**src/rtl/jtpopeye_inputs_pkg.sv**
```systemverilog
// Key codes and joystick bit layout shared by the cabinet input block.
// Key codes are {extended, code[7:0]}.
package jtpopeye_inputs_pkg;

   localparam int NKEYS    = 21;
   localparam int K_START0 = 16;
   localparam int K_COIN0  = 18;
   localparam int K_PAUSE  = 20;

   localparam logic [8:0] KC_P1_UP = 9'h175;
   localparam logic [8:0] KC_P1_DN = 9'h172;
   localparam logic [8:0] KC_P1_LF = 9'h16B;
   localparam logic [8:0] KC_P1_RT = 9'h174;
   localparam logic [8:0] KC_P1_B0 = 9'h014;
   localparam logic [8:0] KC_P1_B1 = 9'h011;
   localparam logic [8:0] KC_P1_B2 = 9'h029;
   localparam logic [8:0] KC_P1_B3 = 9'h012;
   localparam logic [8:0] KC_P2_UP = 9'h02D;
   localparam logic [8:0] KC_P2_DN = 9'h02B;
   localparam logic [8:0] KC_P2_LF = 9'h023;
   localparam logic [8:0] KC_P2_RT = 9'h034;
   localparam logic [8:0] KC_P2_B0 = 9'h01C;
   localparam logic [8:0] KC_P2_B1 = 9'h01B;
   localparam logic [8:0] KC_P2_B2 = 9'h015;
   localparam logic [8:0] KC_P2_B3 = 9'h01D;
   localparam logic [8:0] KC_START1 = 9'h005;
   localparam logic [8:0] KC_START2 = 9'h006;
   localparam logic [8:0] KC_COIN1  = 9'h004;
   localparam logic [8:0] KC_COIN2  = 9'h003;
   localparam logic [8:0] KC_PAUSE  = 9'h00C;

   // Key index p*8+j lines up with joystick bit j of player p (0 rt, 1 lf, 2 dn, 3 up, 4.. buttons).
   function automatic logic [8:0] key_code(input int k);
      logic [8:0] c;
      case (k)
         0:  c = KC_P1_RT;  1:  c = KC_P1_LF;  2:  c = KC_P1_DN;  3:  c = KC_P1_UP;
         4:  c = KC_P1_B0;  5:  c = KC_P1_B1;  6:  c = KC_P1_B2;  7:  c = KC_P1_B3;
         8:  c = KC_P2_RT;  9:  c = KC_P2_LF;  10: c = KC_P2_DN;  11: c = KC_P2_UP;
         12: c = KC_P2_B0;  13: c = KC_P2_B1;  14: c = KC_P2_B2;  15: c = KC_P2_B3;
         16: c = KC_START1; 17: c = KC_START2; 18: c = KC_COIN1;  19: c = KC_COIN2;
         default: c = KC_PAUSE;
      endcase
      return c;
   endfunction

   function automatic int jb_btn(input int b);   return 4 + b; endfunction
   function automatic int jb_start(input int nb); return 4 + nb; endfunction
   function automatic int jb_coin(input int nb);  return 5 + nb; endfunction
   function automatic int jb_pause(input int nb); return 6 + nb; endfunction

endpackage

```
**src/rtl/jtpopeye_coin_stretch.sv**
```systemverilog
// Stretches a coin request into a fixed-length active-low pulse; only a fresh
// press while idle starts a pulse.
module jtpopeye_coin_stretch #(
   parameter int COIN_CYCLES = 16384
) (
   input  logic i_clk,
   input  logic i_rst,
   input  logic i_clr,
   input  logic i_req,
   output logic o_coin_n
);

   localparam int CW = $clog2(COIN_CYCLES + 1);

   logic [CW-1:0] r_cnt;
   logic          r_req_d;

   always_ff @(posedge i_clk or posedge i_rst) begin
      if (i_rst) begin
         r_cnt   <= '0;
         r_req_d <= 1'b0;
      end else begin
         // edge history tracks even through a clear so a held coin never retriggers
         r_req_d <= i_req;
         if (i_clr)
            r_cnt <= '0;
         else if (r_cnt != '0)
            r_cnt <= r_cnt - 1'b1;
         else if (i_req && !r_req_d)
            r_cnt <= CW'(COIN_CYCLES);
      end
   end

   assign o_coin_n = (r_cnt == '0);

endmodule

```
**src/rtl/jtpopeye_cab_inputs.sv**
```systemverilog
// Cabinet inputs: merges PS/2 key events and HPS joysticks into active-low
// game controls with autofire, coin stretching and a pause toggle.
module jtpopeye_cab_inputs
   import jtpopeye_inputs_pkg::*;
#(
   parameter int PLAYERS     = 2,
   parameter int BUTTONS     = 1,
   parameter int COIN_CYCLES = 16384,
   parameter int AF_DIV      = 1048576
) (
   input  logic                          i_clk,
   input  logic                          i_rst,
   input  logic                          i_soft_rst,
   input  logic                          i_downloading,
   input  logic [10:0]                   i_ps2_key,
   input  logic [16*PLAYERS-1:0]         i_joystick,
   input  logic [BUTTONS-1:0]            i_autofire_en,
   output logic [PLAYERS*(4+BUTTONS)-1:0] o_joy_n,
   output logic [PLAYERS-1:0]            o_start_n,
   output logic [PLAYERS-1:0]            o_coin_n,
   output logic                          o_pause
);

   localparam int JW       = 4 + BUTTONS;
   localparam int AFW      = $clog2(AF_DIV);
   localparam int JB_START = jb_start(BUTTONS);
   localparam int JB_COIN  = jb_coin(BUTTONS);
   localparam int JB_PAUSE = jb_pause(BUTTONS);

   logic                         r_old_tgl, r_armed;
   logic [NKEYS-1:0]             r_key;
   logic [AFW-1:0]               r_af_cnt;
   logic                         r_af_phase;
   logic [PLAYERS-1:0][JW-1:0]   r_joy_n;
   logic [PLAYERS-1:0]           r_start_n;
   logic                         r_pause, r_pause_req_d;

   logic                         w_event, w_clr;
   logic [BUTTONS-1:0]           w_af;
   logic [PLAYERS-1:0][JW-1:0]   w_joy_req;
   logic [PLAYERS-1:0]           w_start_req, w_pause_js;
   logic                         w_pause_req;
   logic                         w_unused;

   assign w_event = r_armed && (i_ps2_key[10] != r_old_tgl);
   assign w_clr   = i_soft_rst || i_downloading;

   always_ff @(posedge i_clk or posedge i_rst) begin
      if (i_rst) begin
         r_old_tgl <= 1'b0;
         r_armed   <= 1'b0;
         r_key     <= '0;
      end else begin
         r_old_tgl <= i_ps2_key[10];
         r_armed   <= 1'b1;
         if (w_clr)
            r_key <= '0;
         else if (w_event)
            for (int k = 0; k < NKEYS; k++)
               if (i_ps2_key[8:0] == key_code(k)) r_key[k] <= i_ps2_key[9];
      end
   end

   always_ff @(posedge i_clk or posedge i_rst) begin
      if (i_rst) begin
         r_af_cnt   <= '0;
         r_af_phase <= 1'b0;
      end else if (r_af_cnt == AFW'(AF_DIV - 1)) begin
         r_af_cnt   <= '0;
         r_af_phase <= ~r_af_phase;
      end else begin
         r_af_cnt   <= r_af_cnt + 1'b1;
      end
   end

   assign w_af = ~i_autofire_en | {BUTTONS{r_af_phase}};

   for (genvar p = 0; p < PLAYERS; p++) begin : g_pl
      logic w_coin_req;
      // the keyboard only drives the first two players
      if (p < 2) begin : g_key
         assign w_joy_req[p][3:0] = i_joystick[16*p +: 4] | r_key[8*p +: 4];
         for (genvar b = 0; b < BUTTONS; b++) begin : g_btn
            assign w_joy_req[p][4+b] =
               (i_joystick[16*p + jb_btn(b)] | r_key[8*p + 4 + b]) & w_af[b];
         end
         assign w_start_req[p] = i_joystick[16*p + JB_START] | r_key[K_START0 + p];
         assign w_coin_req     = i_joystick[16*p + JB_COIN]  | r_key[K_COIN0 + p];
      end else begin : g_nokey
         assign w_joy_req[p][3:0] = i_joystick[16*p +: 4];
         for (genvar b = 0; b < BUTTONS; b++) begin : g_btn
            assign w_joy_req[p][4+b] = i_joystick[16*p + jb_btn(b)] & w_af[b];
         end
         assign w_start_req[p] = i_joystick[16*p + JB_START];
         assign w_coin_req     = i_joystick[16*p + JB_COIN];
      end
      assign w_pause_js[p] = i_joystick[16*p + JB_PAUSE];

      jtpopeye_coin_stretch #(.COIN_CYCLES(COIN_CYCLES)) u_coin (
         .i_clk    (i_clk),
         .i_rst    (i_rst),
         .i_clr    (i_downloading),
         .i_req    (w_coin_req),
         .o_coin_n (o_coin_n[p])
      );
   end

   assign w_pause_req = r_key[K_PAUSE] | (|w_pause_js);

   always_ff @(posedge i_clk or posedge i_rst) begin
      if (i_rst) begin
         r_joy_n       <= '1;
         r_start_n     <= '1;
         r_pause       <= 1'b0;
         r_pause_req_d <= 1'b0;
      end else begin
         r_joy_n       <= i_downloading ? '1 : ~w_joy_req;
         r_start_n     <= i_downloading ? '1 : ~w_start_req;
         r_pause_req_d <= w_pause_req;
         if (w_clr)
            r_pause <= 1'b0;
         else if (w_pause_req && !r_pause_req_d)
            r_pause <= ~r_pause;
      end
   end

   assign o_joy_n   = r_joy_n;
   assign o_start_n = r_start_n;
   assign o_pause   = r_pause;

   // joystick bits above the pause bit and unmapped button keys are don't-cares
   assign w_unused = ^{i_joystick, r_key};

endmodule

```
**config.mk**
```make
export PLATFORM = ihp-sg13g2
export DESIGN_NAME = jtpopeye_cab_inputs
export DESIGN_NICKNAME = d
export VERILOG_FILES = /design/src/rtl/jtpopeye_inputs_pkg.sv /design/src/rtl/jtpopeye_coin_stretch.sv /design/src/rtl/jtpopeye_cab_inputs.sv
export SDC_FILE = /design/constraint.sdc
export NUM_CORES = 1
export LEC_CHECK = 0
export ABC_AREA = 1
export BUFFER_PORTS_ARGS = -buffer_cell sg13g2_buf_2
export CELL_PAD_IN_SITES_DETAIL_PLACEMENT = 1
export CELL_PAD_IN_SITES_GLOBAL_PLACEMENT = 1
export CORE_MARGIN = 20
export CORE_UTILIZATION = 45
export DETAILED_ROUTE_END_ITERATION = 8
export PLACE_DENSITY = 0.91
export SKIP_LAST_GASP = 1
export SLEW_MARGIN = 20
export SYNTH_ARGS = -nofsm -noshare
export SYNTH_HDL_FRONTEND = slang
export SYNTH_SLANG_ARGS = --single-unit
```
**constraint.sdc**
```tcl
create_clock -name i_clk -period 2.3 [get_ports i_clk]
set_input_delay 0.46 -clock i_clk [delete_from_list [all_inputs] [get_ports i_clk]]
set_output_delay 0.46 -clock i_clk [all_outputs]
set_load 0.02 [all_outputs]
```
# ---- Word-level counts from Yosys, hierarchy flattened
# Cells that the tools add are included.
dict set report word_totals {
  reg_bits 84
  latchBits 0
  ramBits 0
  mem_bits_ro 0
  in_bits 48
  out_inout_bits 15
  wordCells 152
  memories 0
}
dict set report classes {
  addsub 3
  n_mul 0
  n_div 0
  n_lt_le_gt_ge 0
  n_eq_ne 23
  shifts 0
  n_mux 34
  bitwise_logic 17
  n_reduce_logical 47
}
# operator count
set ops {}
lappend ops {{15-bit two-way mux} 6}
lappend ops {{9-bit by 5-bit == test with 1-bit output, second input constant} 7}
lappend ops {{9-bit by 6-bit == test with 1-bit output, second input constant} 5}
lappend ops {{21-bit two-way mux} 2}
lappend ops {{9-bit == test, second input constant} 4}
lappend ops {{2-bit nonzero test} 17}
lappend ops {{15-bit logical NOT} 2}
lappend ops {{2-bit AND reduction} 15}
lappend ops {{15-bit nonzero test} 2}
lappend ops {{15-bit by 1-bit subtractor with 15-bit output, second input constant} 2}
lappend ops {{9-bit by 3-bit == test with 1-bit output, second input constant} 3}
lappend ops {{1-bit two-way mux} 23}
lappend ops {{20-bit by 1-bit adder with 20-bit output, second input constant} 1}
lappend ops {{20-bit == test, second input constant} 1}
lappend ops {{20-bit two-way mux} 1}
lappend ops {{10-bit two-way mux} 1}
lappend ops {{10-bit NOT} 1}
lappend ops {{9-bit by 2-bit == test with 1-bit output, second input constant} 1}
lappend ops {{9-bit by 4-bit == test with 1-bit output, second input constant} 1}
lappend ops {{1-bit OR} 8}
lappend ops {{4-bit OR} 2}
lappend ops {{3-bit nonzero test} 2}
lappend ops {{1-bit logical AND} 4}
lappend ops {{1-bit logical NOT} 3}
lappend ops {{other kinds (7)} 10}

# ---- Longest topological paths before layout
# Gate-level depths: netlist (run 1).
dict set report logic_depth {
  ltp_word 5
  depth_mapped 16
  mapped_depth_nobuf 16
}

# ---- Hierarchy
# Synthesis (run 1) repeated with hierarchy kept, for this count alone.
dict set report unflattened {
  hier_cells 403
  hier_area_um2 6860.2
}
# mod instances cells_each area_per_inst_um2 seq_area_each_um2
set modules_own_cells {}
lappend modules_own_cells {jtpopeye_cab_inputs 1 237 4127.8 2547.4}
lappend modules_own_cells {jtpopeye_coin_stretch 2 83 1366.2 783.8}

# ---- Worst setup path after synthesis (run 1)
# OpenSTA, ideal clock, no wires.
dict set report synth_path {
  kind {reg-to-output}
  start {register g_pl[0].u_coin.r_cnt[0]}
  end {output port o_coin_n[0]}
  t_arrival_ps 1393
  t_required_ps 1840
  path_slack_ps 447
  path_stages_with_launch 16
  n_path_buf 1
  path_cell_list {dfrbpq_1 -> inv_1 -> nand2_1 -> or2_1 -> nor2_2 -> nand3b_1 -> nor2_1 -> nand2b_1 -> nor2_1 -> nand2b_2 -> nor2_2 -> nand2b_2 -> nor2_2 -> nand2b_2 -> nor2_1 -> buf_1}
}
dict set report synth_via {
  elab_chain_cells 1
}
# element line
set synth_rtl {}
lappend synth_rtl {{start, declared} jtpopeye_coin_stretch.sv:15} ;# logic [CW-1:0] r_cnt;
lappend synth_rtl {{start signal, assigned} jtpopeye_coin_stretch.sv:28} ;# r_cnt <= r_cnt - 1'b1;
lappend synth_rtl {{start signal, assigned} jtpopeye_coin_stretch.sv:30} ;# r_cnt <= CW'(COIN_CYCLES);
lappend synth_rtl {{15-bit logical NOT} jtpopeye_coin_stretch.sv:34} ;# assign o_coin_n = (r_cnt == '0);
lappend synth_rtl {{end, declared} jtpopeye_cab_inputs.sv:20} ;# output logic [PLAYERS-1:0] o_coin_n,
# No other way between the ends.

# ---- Worst setup path in the final report (run 1)
dict set report layout_path {
  start {register g_pl[1].u_coin.r_cnt[0]}
  end {register g_pl[1].u_coin.r_cnt[9]}
}
dict set report layout_via {
  elab_chain_cells 3
  word_cells_on_any_way 5
  cone_classes {add/sub (1); mux (2); reduce/logical (2)}
}
# element line
set layout_rtl {}
lappend layout_rtl {{start, declared} jtpopeye_coin_stretch.sv:15}
lappend layout_rtl {{start signal, assigned} jtpopeye_coin_stretch.sv:28}
lappend layout_rtl {{start signal, assigned} jtpopeye_coin_stretch.sv:30}
lappend layout_rtl {{15-bit by 1-bit subtractor with 15-bit output / 15-bit nonzero test (equally long branches)} {jtpopeye_coin_stretch.sv:28, jtpopeye_coin_stretch.sv:27}}
lappend layout_rtl {{15-bit two-way mux} jtpopeye_coin_stretch.sv:27} ;# else if (r_cnt != '0)
lappend layout_rtl {{15-bit two-way mux} jtpopeye_coin_stretch.sv:25} ;# if (i_clr)
# Parallel ways exist; a longest one is shown, timed or not.
# A chain may end at the register's enable or synchronous reset.

==> impl_metrics.csv, run 1 <==
group,metric,value,unit
sta,transition_time_at_the_pin_with_the_least_slew_margin,251.9,ps
clock_tree,numCtsBuffers,17,
logic_synthesis,netlist_top_cells_area,"dfrbpq_1, a21oi_1, nor2_1",
routing,routed_wl,13.77,mm
sta,worst_slew_margin_rel,89.95,%
grt,grt_first_pass_wirelength,19.49,mm
grt,grt_max_degree,17,
clock_tree,ctsRootBufferMaster,"buf_4",
die,num_rows,31,
routing,drt_drc_violations_left,0,
layout,flow.area_growth_from_synthesis,22.73,%
worst_setup_path,worst_setup_path_start_kind,"flip-flop",
power,cellLeakagePower,0.3602,µW
placement,placed_cells_incl_taps,442,
worst_setup_path,cp_startpoint,"g_pl[1].u_coin.r_cnt[0]$_DFFE_PP0P_",
routing,vias,3088,
grt,vias_in_the_first_global_route,2956,
worst_setup_path,element_type_at_the_critical_path_end,"flip-flop",
die,dieArea,0.02603,mm²
die,initial_core_util,46.75,%
power,worst_ir_drop_vdd,8686,µV
worst_setup_path,cp_data_arrival_time,2550,ps
layout,nets,572,
layout,num_antenna_cells,0,
grt,grt_antenna_before_repair,0,
clock_tree,clock_tree.buffer_depth,2,
routing,viasPerCell,5.783,
clock_tree,cts_sinks,84,
worst_setup_path,criticalPathCategory,"flip-flop to flip-flop",
sta,skew,11.29,ps
status,violations,"max-fanout violations, negative setup slack",
die,floorplan.tapcells,0,
clock_tree,clock_tree.htree_level_count,4,
logic_synthesis,sequential_to_total_area_share_from_yosys_stat,62.10,%
worst_setup_path,critPathMaxFanout,3,
routing,drt_first_pass_iters,4,
die,dieHeight,161.3,µm
logic_synthesis,post_synthesis_instance_area,0.006626,mm²
layout,share_of_layout_cells_above_drive_strength_1,17.79,%
placement,dpl.hpwl,9.147,mm
status,status,"finished with violations",
logic_synthesis,synth_top_cell_area_share,62.10,%
sta,finalMaxSlewViolations,0,
logic_synthesis,synth.ff_latch_count,84,
clock_tree,insertion_delay,340,ps
logic_synthesis,synthesis.yosys.warnings,1,
sta,setup_viol_count_final,1,
layout,area_used_by_multi_input_combinational_logic,0.002185,mm²
die,die_extent_in_x,161.3,µm
sta,drv_fanout,1,
layout,n_fill_cell,949,
logic_synthesis,synth.largest_area_cell,"dfrbpq_1",
worst_hold_path,holdCritPathClass,"primary input to flip-flop",
die,io_pins,63,
sta,clock_period_minus_worst_slack,2333,ps
routing,route.detailed.wl_per_inst,25.78,µm
clock_tree,clock_tree_from_tritoncts,"done",
grt,grt_remaining_overflow,0,
sta,max_freq,428.5,MHz
sta,rsz0062_at_grt,"true",
sta,hold-worst-slack,217.9,ps
logic_synthesis,postSynthNetCount,430,
placement,port-buffer-count,46,
routing,drt-initial-drc-count,147,
worst_setup_path,regToRegSetupSlack,-30,ps
sta,final_critical_path_setup_slack,-33.47,ps
job,max_cap_violations,0,
logic_synthesis,syn_avg_cell_area,17.35,µm²
logic_synthesis,netlist-cell-type-count,27,
die,core_area,0.01417,mm²
grt,grt_use_total,6.639,%
logic_synthesis,synth_ff_type,"dfrbpq_1",
power,power_density,488.2,mW/mm²
worst_setup_path,r2r_start,"g_pl[1].u_coin.r_cnt[0]$_DFFE_PP0P_",
logic_synthesis,synthesis.instances,382,
sta,hold_viol_final,0,
layout,area_used_by_sequential_logic_in_the_layout,0.004121,mm²
sta,final.period_utilization,101.5,%
layout,non_filler_cells_in_the_finished_layout,534,
worst_hold_path,timing.hold.worst.start,"i_ps2_key[10]",
placement,gpl.final_weighted_congestion,0.5198,
clock_tree,cts.reportedPaths.clkPinSlew,40,ps
worst_setup_path,critPathRequiredTime,2510,ps
routing,antenna_violating_nets_post_route,0,
clock_tree,cts_stage_hold_buffer_count,0,
[routing by layer]
metal   global-route usage [%]  part of all wire [%]  wire, µm
Metal2                   18.78                    63      8620
Metal3                   8.990                    35      4846
Metal5                       0                     0         0
Metal4                       0                   2.2       299
[Yosys cell counts, types with 5 or more instances]
| master | number |
|---|---|
| nor2_2 | 6 |
| a21oi_1 | 57 |
| nor2_1 | 49 |
| nor3_1 | 5 |
| nand2b_2 | 6 |
| nor2b_1 | 10 |
| buf_1 | 5 |
| nand2_1 | 43 |
| inv_1 | 54 |
| o21ai_1 | 6 |
| xor2_1 | 5 |
| nand3_1 | 15 |
| xnor2_1 | 8 |
| dfrbpq_1 | 84 |
[worst max-delay path: stages, from the launching register on]
cell and delay (ps):
dfrbpq_2 190, inv_2 30, nand2_2 60, or2_1 130, nor2_2 80, nand3b_1 150
nor2_2 90, nand2b_1 100, nor2_2 90, buf_1 80, buf_1 80, buf_1 100
buf_1 80, buf_1 60, buf_1 60, buf_1 70, buf_1 60, buf_1 60
buf_1 60, buf_1 60, buf_1 70, buf_1 70, buf_1 70, buf_1 70
buf_1 70, inv_1 50, nand2_1 40, a21oi_1 60
[cell families after synthesis]
kind of cell           synth area share (%)
AO/OA/AOI/OAI                         8.981
flip-flops                            62.10
other                                0.1095
AND/OR/NAND/NOR                       20.70
XOR/XNOR                              2.848
buffers and inverters                 5.257
[placed cells by master (no fill, tap or decap)]
| cell | count |
|---|---|
| tiehi | 1 |
| nand2_2 | 3 |
| nor2_1 | 43 |
| nor3_1 | 5 |
| buf_2 | 44 |
| nor3_2 | 4 |
| nand3_1 | 15 |
| buf_8 | 18 |
| o21ai_1 | 6 |
| xor2_1 | 5 |
| nand3b_1 | 3 |
| and3_1 | 1 |
| nor2b_1 | 10 |
| a22oi_1 | 1 |
| nor4_1 | 3 |
| a21oi_1 | 57 |
| inv_1 | 63 |
| inv_2 | 3 |
| xnor2_1 | 8 |
| dfrbpq_1 | 81 |
| nand2b_1 | 3 |
| dfrbpq_2 | 3 |
| buf_4 | 2 |
| nand4_1 | 4 |
| buf_1 | 83 |
| or3_1 | 1 |
| a21o_1 | 1 |
| nor2_2 | 12 |
| nand2b_2 | 6 |
| nand2_1 | 41 |
| or2_1 | 4 |
[layout make-up]
cell class / count / share of cell area, %
flip-flops and latches: 84 / 50.67
inverters: 54 / 3.681
repair buffers: 130 / 13.07
clock inverters: 12 / 0.8032
tie cells: 1 / 0.08925
clock buffers: 17 / 4.819
multi-input cells: 236 / 26.86
[registers in the layout, indices dropped and copies added (netlist names)]
name                 count
g_pl.u_coin.r_req_d      2
r_old_tgl                1
r_key                   15
r_pause_req_d            1
r_armed                  1
o_start_n                2
r_af_phase               1
g_pl.u_coin.r_cnt       30
r_af_cnt                20
o_joy_n                 10
o_pause                  1
[final timing paths]
check / endpoint / depth (start not counted)
max: g_pl[1].u_coin.r_cnt[9]$_DFFE_PP0P_ / 27
min: r_old_tgl$_DFF_PP0_ / 1
max reg2reg: g_pl[1].u_coin.r_cnt[9]$_DFFE_PP0P_ / 27
min reg2reg: g_pl[0].u_coin.r_cnt[0]$_DFFE_PP0P_ / 1
max in group asynchronous: g_pl[1].u_coin.r_cnt[10]$_DFFE_PP0P_ / 4
min in group asynchronous: r_af_cnt[4]$_DFF_PP0_ / 2
[metrics by stage]
step	total power (µW)	area, µm²	TNS (ps)	setup slack [ps]	util [%]
after floorplan	2560	6626	0	177.5	-
after global placement	2652	7141	0	290.5	50.38
after detailed placement	2706	7141	0	120.4	50.38
after CTS	3733	7751	-4.908	-4.908	54.69
after global routing	4130	8132	-827.5	-225.9	57.37
final	3970	8132	-33.47	-33.47	57.37
[what timing repair did]
action / CTS / global route
setup buffers: 14 / 49
resized for setup: 8 / 8
endpoints found under the setup margin: 2 / 5
pin swaps: 10 / 20
[power by group]
group | internal (µW) | switching (µW)
logic | 359 | 445
registers | 2170 | 55.5
clock network | 541 | 397
Note: power is estimated with default switching activity, not from simulation.
==> run 2, diff against run 1 <==
--- a/config.mk
+++ b/config.mk
@@ -12,7 +12,7 @@
 export CORE_MARGIN = 20
 export CORE_UTILIZATION = 45
 export DETAILED_ROUTE_END_ITERATION = 8
-export PLACE_DENSITY = 0.91
+export PLACE_DENSITY = 0.89
 export SKIP_LAST_GASP = 1
 export SLEW_MARGIN = 20
 export SYNTH_ARGS = -nofsm -noshare
==> impl_metrics.csv, run 2 (synthesized netlist as in run 1, its figures left out) <==
group,metric,value,unit
worst_setup_path,element_type_at_the_critical_path_end,"output pin",
sta,transition_time_at_the_pin_with_the_least_slew_margin,377.2,ps
layout,stdcell_area,0.008099,mm²
routing,drt-initial-drc-count,203,
grt,grt_max_degree,17,
worst_setup_path,cpLargestDelayFamily,"simple AND/OR/NAND/NOR gates",
routing,vias,2956,
sta,max_freq,431.9,MHz
die,core_area,0.01417,mm²
power,power,3923,µW
sta,final_critical_path_setup_slack,-15.32,ps
sta,rsz0062_at_grt,"true",
layout,most-common-layout-cells,"dfrbpq_1, buf_1, inv_1, a21oi_1, buf_2",
routing,drt_drc_violations_left,0,
sta,hold_viol_final,0,
worst_setup_path,regToRegSetupSlack,150,ps
worst_hold_path,timing.hold.worst.start,"i_ps2_key[10]",
layout,share_of_layout_cells_above_drive_strength_1,18.53,%
worst_hold_path,whs_path_depth,1,
routing,routed_wl,13.34,mm
worst_hold_path,holdCritPathClass,"primary input to flip-flop",
clock_tree,insertion_delay,340,ps
routing,viasPerCell,5.588,
placement,placed_cells_incl_taps,441,
clock_tree,numCtsBuffers,17,
worst_setup_path,r2r_cells,11,
clock_tree,clock_tree.buffer_depth,2,
sta,drv_fanout,1,
worst_setup_path,worstPathBufferInverterCount,2,
layout,num_antenna_cells,0,
die,dieArea,0.02603,mm²
layout,nets,567,
power,power_density,484.3,mW/mm²
sta,setup_viol_count_final,1,
clock_tree,cts_sinks,84,
clock_tree,ctsRootBufferMaster,"buf_4",
worst_setup_path,cp_slowest_cell,"dfrbpq_2",
placement,port-buffer-count,46,
routing,route.detailed.wl_per_inst,25.22,µm
routing,drt_first_pass_iters,4,
placement,placement.cell_area,0.007136,mm²
grt,vias_in_the_first_global_route,3078,
worst_setup_path,timing.critical_path.mode_cell,"nor2_2",
clock_tree,clock_tree.htree_level_count,4,
layout,n_fill_cell,968,
sta,hold-worst-slack,224.3,ps
grt,grt_first_pass_wirelength,20.61,mm
worst_setup_path,critPathRequiredTime,1840,ps
die,initial_core_util,46.75,%
worst_setup_path,critical_path.reg2reg.endpoint,"r_af_phase$_DFFE_PP0P_",
layout,largest_reg_flops,30,
layout,biggestRegsByFlops,"g_pl.u_coin.r_cnt x30, r_af_cnt x20, r_key x15",
status,violations,"max-fanout violations, negative setup slack",
worst_setup_path,worst_setup_path_start_kind,"flip-flop",
grt,grt_remaining_overflow,0,
sta,worst_slew_margin_rel,84.96,%
power,worst_ir_drop_vdd,5566,µV
sta,final.period_utilization,100.7,%
grt,grt_use_total,7.001,%
clock_tree,clock_tree_from_tritoncts,"done",
layout,top_register,"g_pl.u_coin.r_cnt",
placement,gpl.final_weighted_congestion,0.5338,
sta,skew,4.942,ps
placement,place_worst_setup_slack,57.99,ps
die,die_extent_in_x,161.3,µm
routing,antenna_violating_nets_post_route,0,
worst_setup_path,critPathMaxFanout,3,
worst_setup_path,critical_path.cell_chain,"inv_2 > nand2_2 > or2_1 > nor2_2 > nand3b_1 > nor2_2 > nand2b_1 > nor2_2 > nand2b_2 > nor2_2 > nand2b_2 > nor2_2 > nand2b_2 > nor2_2 > buf_8",
status,status,"finished with violations",
layout,non_filler_cells_in_the_finished_layout,529,
sta,finalMaxSlewViolations,0,
grt,grt_antenna_before_repair,0,
power,cellLeakagePower,0.3589,µW
worst_setup_path,criticalPathCategory,"flip-flop to output pin",
worst_setup_path,r2r_start,"r_af_cnt[0]$_DFF_PP0_",
layout,area_used_by_multi_input_combinational_logic,0.002190,mm²
layout,flow.area_growth_from_synthesis,22.23,%
die,floorplan.tapcells,0,
layout,final_common_cell,"dfrbpq_1",
layout,area_used_by_sequential_logic_in_the_layout,0.004122,mm²
die,io_pins,63,
sta,clock_period_minus_worst_slack,2315,ps
job,max_cap_violations,0,
clock_tree,cts.reportedPaths.clkPinSlew,40,ps
worst_setup_path,cp_data_arrival_time,1860,ps
die,num_rows,31,
worst_setup_path,critPathMaxStageDelay,190,ps
die,dieHeight,161.3,µm
placement,dpl.hpwl,9.012,mm
worst_hold_path,worstHoldEndpoint,"r_old_tgl$_DFF_PP0_",
==> run 2: cell types whose count changed in the layout (fill, tap and decap cells not counted), sizes merged <==
cell  delta
buf      -5
==> run 2: worst max-delay path by stage <==
stage,depth (start not counted),endpoint,slack (ps),from
2_1_floorplan,1,g_pl[0].u_coin.r_cnt[0]$_DFFE_PP0P_,180,i_rst
3_3_place_gp,15,o_coin_n[1],290,g_pl[1].u_coin.r_cnt[0]$_DFFE_PP0P_
3_5_place_dp,10,r_af_phase$_DFFE_PP0P_,60,r_af_cnt[0]$_DFF_PP0_
4_1_cts,15,o_coin_n[1],-20,g_pl[1].u_coin.r_cnt[1]$_DFFE_PP0P_
5_1_grt,15,o_coin_n[0],-180,g_pl[0].u_coin.r_cnt[0]$_DFFE_PP0P_
6_report,15,o_coin_n[0],-20,g_pl[0].u_coin.r_cnt[0]$_DFFE_PP0P_
==> run 2: power breakdown <==
group | switching, µW | internal (µW)
sequential | 51.1 | 2170
clock | 397 | 540
combinational | 416 | 343
==> run 2: final cells by class <==
type	instances	area share [%]
Clock buffer	17	4.839
Clock inverter	12	0.8065
Inverter	54	3.696
Multi-Input combinational cell	236	27.04
Sequential cell	84	50.90
Tie cell	1	0.08961
Timing Repair Buffer	125	12.63
==> run 2: through the flow <==
step | TNS [ps] | util [%]
final | -15.32 | 57.14
after global routing | -515.2 | 57.14
after CTS | -19.85 | 55.81
after detailed placement | 0 | 50.35
after global placement | 0 | 50.35
after floorplan | 0 | -
==> run 2: timing repair <==
item                                    4_1_cts  5_1_grt
setup buffers                                39       27
pin swaps                                     8       17
hold buffers                                  0        0
gates cloned                                  0        0
resized for setup                             9        9
endpoints found under the setup margin        3        7
==> run 2: metal layers <==
metal   vias to the layer above  global-route usage [%]  share of wire, %  wire [µm]
Metal1                     1578                       -                 -          -
Metal5                        -                       0                 0          0
Metal3                       48                   9.271                36       4779
Metal2                     1330                   20.00                62       8311
Metal4                        0                 0.07013               1.9        254
==> run 3, diff against run 2 <==
--- a/config.mk
+++ b/config.mk
@@ -9,6 +9,7 @@
 export BUFFER_PORTS_ARGS = -buffer_cell sg13g2_buf_2
 export CELL_PAD_IN_SITES_DETAIL_PLACEMENT = 1
 export CELL_PAD_IN_SITES_GLOBAL_PLACEMENT = 1
+export CORE_ASPECT_RATIO = 1.75
 export CORE_MARGIN = 20
 export CORE_UTILIZATION = 45
 export DETAILED_ROUTE_END_ITERATION = 8
==> impl_metrics.csv, run 3 (synthesized netlist as in run 1, its figures left out) <==
group,metric,value,unit
sta,setup_viol_count_final,0,
layout,stdcell_area,0.008448,mm²
layout,num_antenna_cells,0,
worst_setup_path,cpLargestDelayFamily,"simple AND/OR/NAND/NOR gates",
placement,placed_cells_incl_taps,442,
clock_tree,clock_tree.buffer_depth,2,
routing,wire_length_on_metal2,9.314,mm
sta,rsz0062_at_grt,"true",
worst_setup_path,r2r_start,"g_pl[1].u_coin.r_cnt[0]$_DFFE_PP0P_",
layout,top_register,"g_pl.u_coin.r_cnt",
layout,non_filler_cells_in_the_finished_layout,525,
worst_hold_path,holdCritPathClass,"primary input to flip-flop",
worst_setup_path,cp_startpoint,"g_pl[1].u_coin.r_cnt[0]$_DFFE_PP0P_",
routing,drt_drc_violations_left,0,
clock_tree,insertion_delay,300,ps
power,p_comb_share,17.5,%
clock_tree,numCtsBuffers,17,
worst_hold_path,timing.hold.worst.start,"i_ps2_key[10]",
die,dieHeight,200.5,µm
worst_setup_path,cp_data_arrival_time,1840,ps
placement,placement.cell_area,0.007152,mm²
power,cellLeakagePower,0.3496,µW
power,p_int,3584,µW
sta,final.period_utilization,99.92,%
die,dieArea,0.02642,mm²
clock_tree,cts.reportedPaths.clkPinSlew,30,ps
worst_setup_path,criticalPathCategory,"flip-flop to output pin",
worst_setup_path,worstPathBufferInverterCount,2,
routing,antenna_violating_nets_post_route,0,
layout,most-common-layout-cells,"dfrbpq_1, buf_1, inv_1, a21oi_1, buf_2",
layout,area_used_by_multi_input_combinational_logic,0.002199,mm²
placement,dpl.hpwl,9.063,mm
worst_setup_path,timing.critical_path.mode_cell,"nor2_2",
layout,n_fill_cell,921,
power,power_density,540.6,mW/mm²
sta,final_critical_path_setup_slack,1.734,ps
clock_tree,clock_tree.htree_level_count,4,
placement,port-buffer-count,46,
sta,clock_period_minus_worst_slack,2298,ps
die,die_extent_in_x,131.7,µm
power,pwr-share-seq,48.9,%
sta,hold_viol_final,0,
routing,vias,3137,
grt,grt_antenna_before_repair,0,
worst_setup_path,cp_slowest_cell,"dfrbpq_2",
placement,place_worst_setup_slack,117.8,ps
grt,vias_in_the_first_global_route,3175,
clock_tree,ctsRootBufferMaster,"buf_8",
die,floorplan.tapcells,0,
die,initial_core_util,46.88,%
status,status,"finished with violations",
die,core_area,0.01413,mm²
worst_setup_path,critPathMaxFanout,3,
grt,grt_use_total,7.672,%
worst_setup_path,crit_cells,15,
sta,finalMaxSlewViolations,0,
layout,area_used_by_sequential_logic_in_the_layout,0.004122,mm²
sta,skew,6.764,ps
placement,gpl.final_weighted_congestion,0.5350,
layout,final_common_cell,"dfrbpq_1",
status,violations,"max-fanout violations",
routing,drt_first_pass_iters,4,
power,worst_ir_drop_vdd,5485,µV
layout,biggestRegsByFlops,"g_pl.u_coin.r_cnt x30, r_af_cnt x20, r_key x15",
grt,grt_remaining_overflow,0,
routing,metal4RoutedLength,444,µm
power,sw_ratio,21.51,%
worst_setup_path,critical_path.cell_chain,"inv_2 > nand2_2 > or2_1 > nor2_2 > nand3b_1 > nor2_2 > nand2b_1 > nor2_2 > nand2b_2 > nor2_2 > nand2b_2 > nor2_2 > nand2b_2 > nor2_2 > buf_8",
layout,nets,563,
routing,viasPerCell,5.975,
worst_setup_path,element_type_at_the_critical_path_end,"output pin",
routing,drt-initial-drc-count,143,
worst_setup_path,r2r_cells,17,
layout,flow.area_growth_from_synthesis,27.49,%
die,num_rows,41,
clock_tree,cts_stage_hold_buffer_count,0,
clock_tree,clock_tree_from_tritoncts,"done",
sta,worst_slew_margin_rel,86.53,%
sta,max_freq,435.1,MHz
grt,grt_first_pass_wirelength,21.94,mm
sta,transition_time_at_the_pin_with_the_least_slew_margin,337.7,ps
clock_tree,cts_sinks,84,
sta,drv_fanout,1,
power,netSwitchingPower,982.2,µW
layout,largest_reg_flops,30,
job,max_cap_violations,0,
worst_setup_path,critPathMaxStageDelay,190,ps
layout,share_of_layout_cells_above_drive_strength_1,19.62,%
worst_hold_path,whs_path_depth,1,
die,io_pins,63,
worst_setup_path,worst_setup_path_start_kind,"flip-flop",
routing,routed_wl,14.56,mm
worst_setup_path,critPathRequiredTime,1840,ps
routing,route.detailed.wl_per_inst,27.73,µm
grt,grt_max_degree,17,
power,share_clk_of_total_power,33.6,%
routing,wl_metal3,4.799,mm
## run 3: worst paths after layout
check                                                           end  slack (ps)
worst min register to register               r_af_cnt[12]$_DFF_PP0_         280
worst min-delay path                            r_old_tgl$_DFF_PP0_         260
worst max register to register  g_pl[1].u_coin.r_cnt[1]$_DFFE_PP0P_         120
min in group asynchronous                    r_af_cnt[17]$_DFF_PP0_         420
max in group asynchronous                      r_key[0]$_DFFE_PP0P_        1210
worst max-delay path                                    o_coin_n[1]           2
## run 3: timing repair
item,4_1_cts,5_1_grt
pin swaps,9,20
setup endpoints to repair,10,20
setup buffers,35,26
resized for setup,9,12
## run 3: power by group through the flow
| stage | Sequential (µW) | Combinational, µW | Clock (µW) |
|---|---|---|---|
| final | 2230 | 798 | 1540 |
| after global routing | 2240 | 886 | 1610 |
| after CTS | 2230 | 682 | 1550 |
| after detailed placement | 2240 | 468 | 0 |
| after global placement | 2230 | 427 | 0 |
| after floorplan | 2230 | 332 | 0 |
## run 3: cell type report
class	count	share of cell area [%]
clock buffers	17	8.870
flip-flops and latches	84	48.80
clock inverters	12	0.7732
multi-input cells	236	26.03
repair buffers	121	11.88
tie cells	1	0.08591
inverters	54	3.565
## run 3: metal layers
layer,share of wire (%),global-route usage (%)
Metal5,0,0
Metal4,3.0,0.1992
Metal3,33,8.770
Metal2,64,23.90
## run 3: per-stage QoR
stage | hold WS, ps | utilization [%] | total power, µW | setup TNS [ps]
floorplan | 245.2 | - | 2560 | 0
global placement | 254.5 | 50.60 | 2655 | 0
detailed placement | 261.6 | 50.60 | 2703 | 0
CTS | 247.1 | 58.55 | 4453 | -5.000
global route | 247.0 | 59.77 | 4739 | -565.6
finish | 263.2 | 59.77 | 4567 | 0
